**src/rtl/imem_loader.sv**
```systemverilog
`default_nettype none
// ============================================================================
// Module      : imem_loader
// Description : Streams a program (LEN, N data words, CHK) into instruction
//               memory from address 0. Holds the processor in reset until the
//               load completes and the XOR checksum of the data words matches.
// Revision    : 1.0 - initial release
// ============================================================================
module imem_loader #(
  parameter int ADDR_W = 4,
  parameter int DATA_W = 4,
  parameter int DEPTH  = 16
) (
  input  logic              clk,
  input  logic              reset,
  input  logic              start,
  input  logic              in_valid,
  input  logic [DATA_W-1:0] in_data,
  output logic              in_ready,
  output logic              mem_we,
  output logic [ADDR_W-1:0] mem_addr,
  output logic [DATA_W-1:0] mem_wdata,
  output logic              cpu_hold,
  output logic              done,
  output logic              error
);

  // One extra bit so a full DEPTH-word count is representable without wrap.
  localparam int CNT_W = ADDR_W + 1;
  localparam logic [CNT_W-1:0] FULL_N = CNT_W'(DEPTH);

  typedef enum logic [2:0] {
    S_IDLE    = 3'd0,
    S_GET_LEN = 3'd1,
    S_LOAD    = 3'd2,
    S_CHECK   = 3'd3,
    S_DONE    = 3'd4,
    S_ERR     = 3'd5
  } state_t;

  state_t            state;
  state_t            state_next;
  logic [CNT_W-1:0]  idx;
  logic [CNT_W-1:0]  idx_next;
  logic [CNT_W-1:0]  len_n;
  logic [CNT_W-1:0]  len_n_next;
  logic [DATA_W-1:0] csum;
  logic [DATA_W-1:0] csum_next;
  logic              wr_next;
  logic              xfer;
  logic [CNT_W-1:0]  len_word;

  assign xfer = in_valid & in_ready;

  // The LEN word is resized to the counter width before use.
  generate
    if (DATA_W >= CNT_W) begin : g_len_trunc
      assign len_word = in_data[CNT_W-1:0];
    end else begin : g_len_ext
      assign len_word = {{(CNT_W-DATA_W){1'b0}}, in_data};
    end
  endgenerate

  // Next-state, counter, checksum and write-request logic.
  always_comb begin
    state_next = state;
    idx_next   = idx;
    len_n_next = len_n;
    csum_next  = csum;
    wr_next    = 1'b0;
    case (state)
      S_IDLE, S_DONE, S_ERR: begin
        if (start) state_next = S_GET_LEN;
      end
      S_GET_LEN: begin
        if (xfer) begin
          // LEN=0 encodes a full-memory load.
          len_n_next = (len_word == '0) ? FULL_N : len_word;
          idx_next   = '0;
          csum_next  = '0;
          state_next = S_LOAD;
        end
      end
      S_LOAD: begin
        if (xfer) begin
          csum_next = csum ^ in_data;
          idx_next  = idx + 1'b1;
          wr_next   = 1'b1;
          if (idx_next == len_n) state_next = S_CHECK;
        end
      end
      S_CHECK: begin
        if (xfer) state_next = (in_data == csum) ? S_DONE : S_ERR;
      end
      default: state_next = S_IDLE;
    endcase
  end

  // State register.
  always_ff @(posedge clk or negedge reset) begin
    if (!reset) state <= S_IDLE;
    else        state <= state_next;
  end

  // Load counters, checksum accumulator and the registered memory write port.
  always_ff @(posedge clk or negedge reset) begin
    if (!reset) begin
      idx       <= '0;
      len_n     <= '0;
      csum      <= '0;
      mem_we    <= 1'b0;
      mem_addr  <= '0;
      mem_wdata <= '0;
    end else begin
      idx    <= idx_next;
      len_n  <= len_n_next;
      csum   <= csum_next;
      mem_we <= wr_next;
      if (wr_next) begin
        // Address is the pre-increment index; no wrap since idx < N <= DEPTH.
        mem_addr  <= idx[ADDR_W-1:0];
        mem_wdata <= in_data;
      end
    end
  end

  // Status outputs registered from the upcoming state so they align with it.
  always_ff @(posedge clk or negedge reset) begin
    if (!reset) begin
      in_ready <= 1'b0;
      cpu_hold <= 1'b1;
      done     <= 1'b0;
      error    <= 1'b0;
    end else begin
      in_ready <= (state_next == S_GET_LEN) || (state_next == S_LOAD) ||
                  (state_next == S_CHECK);
      cpu_hold <= (state_next != S_DONE);
      done     <= (state_next == S_DONE);
      error    <= (state_next == S_ERR);
    end
  end

endmodule
`default_nettype wire
```
**config.mk**
```make
export PLATFORM = ihp-sg13g2
export DESIGN_NAME = imem_loader
export DESIGN_NICKNAME = d
export VERILOG_FILES = /design/src/rtl/imem_loader.sv
export SDC_FILE = /design/constraint.sdc
export NUM_CORES = 1
export LEC_CHECK = 0
export ABC_CLOCK_PERIOD_IN_PS = 1300
export CAP_MARGIN = 10
export CORE_UTILIZATION = 51
export CTS_BUF_LIST = sg13g2_buf_8 sg13g2_buf_16
export DETAILED_ROUTE_END_ITERATION = 12
export DONT_BUFFER_PORTS = 1
export PLACE_DENSITY_LB_ADDON = 0.1
export SLEW_MARGIN = 30
export SYNTH_ARGS = -nofsm -noshare
export SYNTH_HDL_FRONTEND = slang
export SYNTH_SLANG_ARGS = --single-unit
```
**constraint.sdc**
```tcl
create_clock -name clk -period 1.3 [get_ports clk]
set_clock_uncertainty 0.1 [all_clocks]
set_input_delay 0.065 -clock clk [delete_from_list [all_inputs] [get_ports clk]]
set_output_delay 0.065 -clock clk [all_outputs]
set_load 0.02 [all_outputs]
```
==> results.tsv, run 1 <==
stage	metric	value	unit
sta	fin. max-slew vios	0	
die	Chip Width	107.6	um
setup_path	critical path endpoint category	register	
sta	worst path setup slack after routing	0.1158	ns
sta	Post-Route Hold Slack	0.01537	ns
flow_run	Max-Cap Viols	0	
routing	count of vias placed by the detailed router	1046	
global_route	number of antenna violations at the first check in global routing	0	
synth	largest family of logic cells by synthesized area	simple AND/OR/NAND/NOR gates	
synth	number of standard cells after synthesis	137	
cells_and_area	Filler Cell Count	247	
clock_network	Clk Tree Root Cell	sg13g2_buf_8	
routing	post-DR vias/cell	6.497	
power_and_ir_drop	worst voltage drop across the vdd grid	10.30	mV
sta	RSZ-0062 raised after global routing	false	
power_and_ir_drop	leakage dissipation	140.5	nW
place	half-perimeter wire length of the detailed placement result	2.878	mm
routing	wire length reported by the detailed router	4.086	mm
synth	Simple-Gate Fraction of Synth Area	0.1235	
clock_network	maximum clock path buffer count	2	
sta	Final period util	0.9110	
setup_path	Worst Path Class, Setup	register to register	
cells_and_area	layout cell share with drive strength beyond 1	0.08696	
clock_network	Clock Sink Count	30	
sta	maximum frequency from static timing analysis	0.8444	GHz
cells_and_area	Storage cell area	1470	um^2
clock_network	clk slew on worst S/H paths	0.02	ns
sta	hold violation count in the final report	0	
routing	count of TritonRoute iterations in the first routing pass	4	
sta	relative slew slack	0.9092	
place	Post-Place Setup Slack	0.09054	ns
die	DIE HEIGHT	107.6	um
cells_and_area	Post-layout nets	169	
setup_path	critical path data required time	1.25	ns
synth	fraction of post-synthesis cell area in the top cell type by area	0.5466	
synth	synthesized area per cell	19.63	um^2
clock_network	Skew-Pair Late Insertion Delay	0.17	ns
cells_and_area	post-route design area	2965	um^2
setup_path	most used cell along the critical path	sg13g2_nand3_1	
synth	fraction of the mapped netlist area in compound gates	0.1133	
clock_network	# Post-CTS Setup Buffers	0	
synth	count of yosys warnings during synthesis	1	
global_route	GRT overflow	0	
synth	area share of xor/xnor cells in the synthesized design	0.06478	
setup_path	kind of start point of the critical path	register	
global_route	vias in the first global route	1087	
setup_path	number of buffers and inverters on the critical path	0	
clock_network	H-Tree Level Count	3	
place	post-placement cell area	2631	um^2
setup_path	CP max stage delay	0.24	ns
routing	routed length on Metal4	118	um
routing	DRC violations left	0	
setup_path	crit-path cells	nand3_1 -> nor2_2 -> xnor2_1 -> nand3_1 -> o21ai_1 -> and2_1	
routing	initial DRC count	53	
hold_path	worst min-delay path category	input port to register	
routing	wl on Metal2	2.003	mm
synth	Synth cell types	29	
die	row cnt	18	
synth	multiplexer fraction of the synthesized cell area	0.08165	
place	number of input and output port buffers inserted	0	
routing	number of nets still failing antenna checks after routing	0	
sta	number of max-fanout violations in the final report	0	
die	initial cell density of the core	0.5489	
sta	measured slew at the worst slew-check pin	0.2276	ns
setup_path	highest-delay cell along the critical path	sg13g2_dfrbpq_1	
sta	aggregate negative setup slack	0	ns
cells_and_area	area overhead of the layout relative to synthesis	10.26	%
sta	clock period minus worst slack	1.184	ns
synth	leading area contributor after synthesis	sg13g2_dfrbpq_1	
routing	wire length on Metal3	1.964	mm
synth	total nets after synthesis	145	
clock_network	clock tree from TritonCTS	done	
synth	#FFs+latches synth	30	
die	I/O pin total	21	
run_status	run status	completed	
die	Total Die Area	11580	um^2
synth	total standard cell area after synthesis	2689	um^2
global_route	global-route wire length before repair	6.602	mm
clock_network	cts bufs inserted	9	
setup_path	maximum net fanout on the critical path	6	
power_and_ir_drop	power per cell area	1162	nW/um^2
cells_and_area	antenna diode instance count	0	
sta	Final setup violation count	0	
global_route	largest net degree at the start of global routing	31	
synth	fraction of the yosys area taken by sequential cells	0.5466	
synth	top cells by area in the synthesized netlist	sg13g2_dfrbpq_1 55%, sg13g2_mux2_1 7.4%, sg13g2_o21ai_1 6.7%, sg13g2_xnor2_1 5.9%, sg13g2_buf_16 3.4%	
setup_path	kind of cell adding the most delay to the critical path	simple AND/OR/NAND/NOR gates	
die	area of the placeable core	4899	um^2
setup_path	Data arrival, critical path	1.13	ns
global_route	Overall Global Routing Usage	0.05545	
die	well tap count	0	
routing	wire per inst	25.38	um
cells_and_area	area of combinational cells with multiple inputs	1031	um^2
place	placer congestion estimate	0.4794	
-- state kept, by name (all words and copies together), names as in the netlist, 3 cells and up --
name and count:
mem_wdata 4, len_n 5, csum 4, mem_addr 4
state 3, idx 5
-- placed cells by master, fill, tap and decap left out, drive strengths merged --
cell type    count
dfrbpq          30
buf             24
o21ai           20
mux2            12
xnor2           11
inv             10
nor2             8
a21oi            7
nand3            5
nand2            5
dlygate4sd3      5
nor2b            4
nand3b           3
a22oi            3
or2              2
nand2b           2
nor3             2
and3             2
xor2             1
nand4            1
a221oi           1
and2             1
a21o             1
nor4             1
-- kinds of logic (layout without fill, tap and decap cells) --
logic type | after synthesis | in the layout
simple gates | 36 | 36
compound gates | 32 | 32
flops | 30 | 30
buf+inv | 15 | 39
xor+xnor | 12 | 12
mux | 12 | 12
-- worst paths after layout --
check | startpoint | slack, ns | end | cells after the start
max reg2reg | idx[2] | 0.12 | error | 6
min in group asynchronous | reset | 0.55 | idx[3] | 2
min reg2reg | csum[2] | 0.21 | csum[2] | 1
max in group asynchronous | reset | 0.25 | csum[2] | 3
min | in_data[0] | 0.02 | csum[0] | 3
max | idx[2] | 0.12 | error | 6
-- Yosys cell counts --
cell,instances
sg13g2_xor2_1,1
sg13g2_nand2_1,5
sg13g2_nand4_1,1
sg13g2_nand3b_1,3
sg13g2_nor3_1,2
sg13g2_buf_2,3
sg13g2_and3_1,2
sg13g2_mux2_2,1
sg13g2_buf_16,2
sg13g2_mux2_1,11
sg13g2_nor2b_1,4
sg13g2_nor2_2,2
sg13g2_buf_1,1
sg13g2_a22oi_1,3
sg13g2_nor2_1,6
sg13g2_a21o_1,1
sg13g2_o21ai_1,20
sg13g2_dfrbpq_1,30
sg13g2_inv_1,7
sg13g2_buf_4,1
sg13g2_nand3_1,5
sg13g2_nor4_1,1
sg13g2_a221oi_1,1
sg13g2_and2_1,1
sg13g2_nand2b_1,2
sg13g2_inv_4,1
sg13g2_xnor2_1,11
sg13g2_a21oi_1,7
sg13g2_or2_1,2
-- stage by stage --
step | util | power, mW | cells
finish | 0.6052 | 3.444 | 161
global placement | 0.5370 | 2.636 | 141
global route | 0.6052 | 3.618 | 161
detailed placement | 0.5370 | 2.661 | 141
CTS | 0.5993 | 3.462 | 157
floorplan | - | 2.604 | 137
-- metal layers --
metal | vias to the layer above | part of all wire | GRT usage
Metal1 | 542 | - | -
Metal2 | 483 | 0.49 | 0.1312
Metal3 | 21 | 0.48 | 0.09085
Metal4 | 0 | 0.029 | 0.005111
Metal5 | - | 0 | 0
-- report_power, final --
group	total (mW)	switching, mW	internal [mW]
logic	0.723	0.355	0.368
registers	1.96	0.243	1.71
clock network	0.765	0.255	0.510
total	3.44	0.852	2.59
-- cell type report --
cell class / instances / share of cell area
sequential: 30 / 0.4957
multi-input combinational: 92 / 0.3476
clock buffer: 9 / 0.07160
timing repair buffer: 20 / 0.06487
inverter: 8 / 0.01652
clock inverter: 2 / 0.003672
-- worst min-delay path, stage by stage --
cell	delay, ns
sg13g2_a21oi_1	0.05
sg13g2_o21ai_1	0.09
sg13g2_o21ai_1	0.04
-- timing repair --
| item | in CTS | in global routing |
|---|---|---|
| endpoints found under the setup margin | 0 | 0 |
| endpoints found under the hold margin | 40 | 0 |
| resized for setup | 0 | 0 |
| hold buffers | 5 | 0 |
No activity file was read; power rests on OpenSTA's default activity.
==> inputs of run 2 (changes only) <==
- BUFFER_PORTS_ARGS: not set -> -buffer_cell sg13g2_buf_2
- DONT_BUFFER_PORTS: 1 -> not set
- PLACE_DENSITY: not set -> 0.7
- PLACE_DENSITY_LB_ADDON: 0.1 -> not set
==> results.tsv, run 2 (synthesis results as in run 1) <==
stage	metric	value	unit	change
routing	post-DR vias/cell	6.264		-3.6%
sta	Final setup violation count	0		unchanged
place	placer congestion estimate	0.4716		-1.6%
clock_network	cts bufs inserted	9		unchanged
routing	highest metal layer with signal wires	Metal5		
power_and_ir_drop	leakage dissipation	133.8	nW	-4.8%
power_and_ir_drop	worst voltage drop across the vdd grid	8.629	mV	-16%
setup_path	kind of start point of the critical path	register		
routing	wire length on Metal3	1.911	mm	-2.7%
sta	relative slew slack	0.9150		+0.005786
routing	count of TritonRoute iterations in the first routing pass	4		unchanged
flow_run	Max-Cap Viols	0		unchanged
sta	worst path setup slack after routing	0.05954	ns	-0.05623 ns
setup_path	maximum net fanout on the critical path	6		unchanged
setup_path	Reg2Reg Setup Slack	0.06	ns	-0.06 ns
cells_and_area	non-filler cells, final	178		+11%
setup_path	critical path data required time	1.24	ns	about the same
global_route	Overall Global Routing Usage	0.05638		+0.0009242
sta	hold violation count in the final report	0		unchanged
sta	clock period minus worst slack	1.240	ns	+0.05623 ns
power_and_ir_drop	power per cell area	1151	nW/um^2	-0.91%
global_route	global-route wire length before repair	6.782	mm	+2.7%
clock_network	number of buffers added to fix hold violations after cts	0		-5
sta	aggregate negative setup slack	0	ns	unchanged
cells_and_area	registers with the most flip-flops	idx (5), len_n (5)		
setup_path	Crit Reg-Reg Endpoint	mem_wdata[3]		
setup_path	highest-delay cell along the critical path	sg13g2_dfrbpq_1		
cells_and_area	layout cell share with drive strength beyond 1	0.1910		+0.1041
setup_path	Worst Path Class, Setup	register to register		
setup_path	Critical Path Sink	mem_wdata[3]		
die	row cnt	18		unchanged
routing	routed length on Metal4	169	um	+43%
sta	measured slew at the worst slew-check pin	0.2131	ns	-0.01451 ns
routing	number of nets still failing antenna checks after routing	0		unchanged
setup_path	r2r startpoint	in_ready		
clock_network	H-Tree Level Count	3		unchanged
cells_and_area	area overhead of the layout relative to synthesis	14.51	%	
clock_network	clock tree from TritonCTS	done		
setup_path	Setup crit start	in_ready		
routing	DRC violations left	0		unchanged
setup_path	most used cell along the critical path	sg13g2_buf_1		
setup_path	critical path endpoint category	register		
clock_network	Clk Tree Root Cell	sg13g2_buf_8		
hold_path	worst min-delay path category	input port to async pin		
routing	wire per inst	24.49	um	-3.5%
run_status	run status	completed		
cells_and_area	most used cells in the layout excluding fill and tap cells	29 x sg13g2_dfrbpq_1, 20 x sg13g2_o21ai_1, 20 x sg13g2_buf_2		
clock_network	Skew-Pair Late Insertion Delay	0.16	ns	about the same
cells_and_area	antenna diode instance count	0		unchanged
die	well tap count	0		unchanged
global_route	number of antenna violations at the first check in global routing	0		unchanged
die	Total Die Area	11580	um^2	unchanged
sta	fin. max-slew vios	0		unchanged
place	number of input and output port buffers inserted	20		+20
setup_path	Data arrival, critical path	1.18	ns	+0.05 ns
setup_path	reg2reg path depth	6		unchanged
die	area of the placeable core	4899	um^2	unchanged
sta	number of max-fanout violations in the final report	0		unchanged
clock_network	Clock Sink Count	30		unchanged
cells_and_area	most common cell after layout, fill and taps aside	sg13g2_dfrbpq_1		
cells_and_area	Post-layout nets	186		+10%
die	initial cell density of the core	0.5489		unchanged
sta	Final period util	0.9542		+0.04325
global_route	largest net degree at the start of global routing	9		-71%
die	Chip Width	107.6	um	unchanged
routing	count of vias placed by the detailed router	1115		+6.6%
setup_path	CP max stage delay	0.20	ns	-0.04 ns
place	half-perimeter wire length of the detailed placement result	3.278	mm	+14%
setup_path	crit-path cells	nand2_1 -> nor2_2 -> nand3b_1 -> buf_1 -> buf_1 -> mux2_1		
place	number of instances in the placed design	165		+17%
routing	wl on Metal2	2.247	mm	+12%
power_and_ir_drop	Final Power	3.544	mW	+2.9%
sta	maximum frequency from static timing analysis	0.8062	GHz	-4.5%
die	DIE HEIGHT	107.6	um	unchanged
place	post-placement cell area	2840	um^2	+7.9%
global_route	vias in the first global route	1105		+1.7%
place	Post-Place Setup Slack	0.07048	ns	-0.02006 ns
clock_network	clk slew on worst S/H paths	0.03	ns	about the same
global_route	GRT overflow	0		unchanged
clock_network	maximum clock path buffer count	2		unchanged
routing	initial DRC count	89		+68%
routing	wire length reported by the detailed router	4.359	mm	+6.7%
cells_and_area	post-route design area	3079	um^2	+3.9%
die	I/O pin total	21		unchanged
==> run 2: what timing repair did <==
action	CTS	global route
endpoints found under the setup margin	0	3
setup buffers	0	2
gates resized for setup	0	1
==> run 2: worst max-delay path: cells and delay by family (launching register included) <==
kind | cells | cell delay [ns]
buffers and inverters | 2 | 0.31
and+or+nand+nor | 3 | 0.35
muxes | 1 | 0.16
DFF | 1 | 0.20
==> run 2: layer usage <==
layer,global-route usage,up-vias
Metal5,0,-
Metal4,0.001704,5
Metal3,0.08858,37
Metal2,0.1418,495
Metal1,-,578
==> run 2: power by group <==
part | total [mW] | switching, mW | internal [mW]
sequential | 1.89 | 0.176 | 1.71
combinational | 0.893 | 0.463 | 0.431
clock | 0.761 | 0.250 | 0.511
total | 3.54 | 0.889 | 2.66
==> run 2: final cells by class <==
class	count	area, um^2
Timing Repair Buffer	37	304.8
Fill cell	249	1820
Clock inverter	2	10.89
Multi-Input combinational cell	92	1031
Sequential cell	30	1471
Inverter	8	48.99
Clock buffer	9	212.3
==> run 2: through the flow <==
stage,hold slack (ns),util
after detailed placement,0.1784,0.5796
after global placement,0.1748,0.5796
after floorplan,0.06201,-
after global routing,0.02220,0.6285
final,0.02174,0.6285
after CTS,0.02321,0.6252
==> run 2: worst min-delay path by stage <==
stage,to,slack (ns),cells past startpoint
2_1_floorplan,cpu_hold,0.06,0
3_3_place_gp,mem_addr[3],0.17,2
3_5_place_dp,mem_addr[3],0.18,2
4_1_cts,len_n[0],0.02,1
5_1_grt,len_n[0],0.02,1
6_report,len_n[0],0.02,1
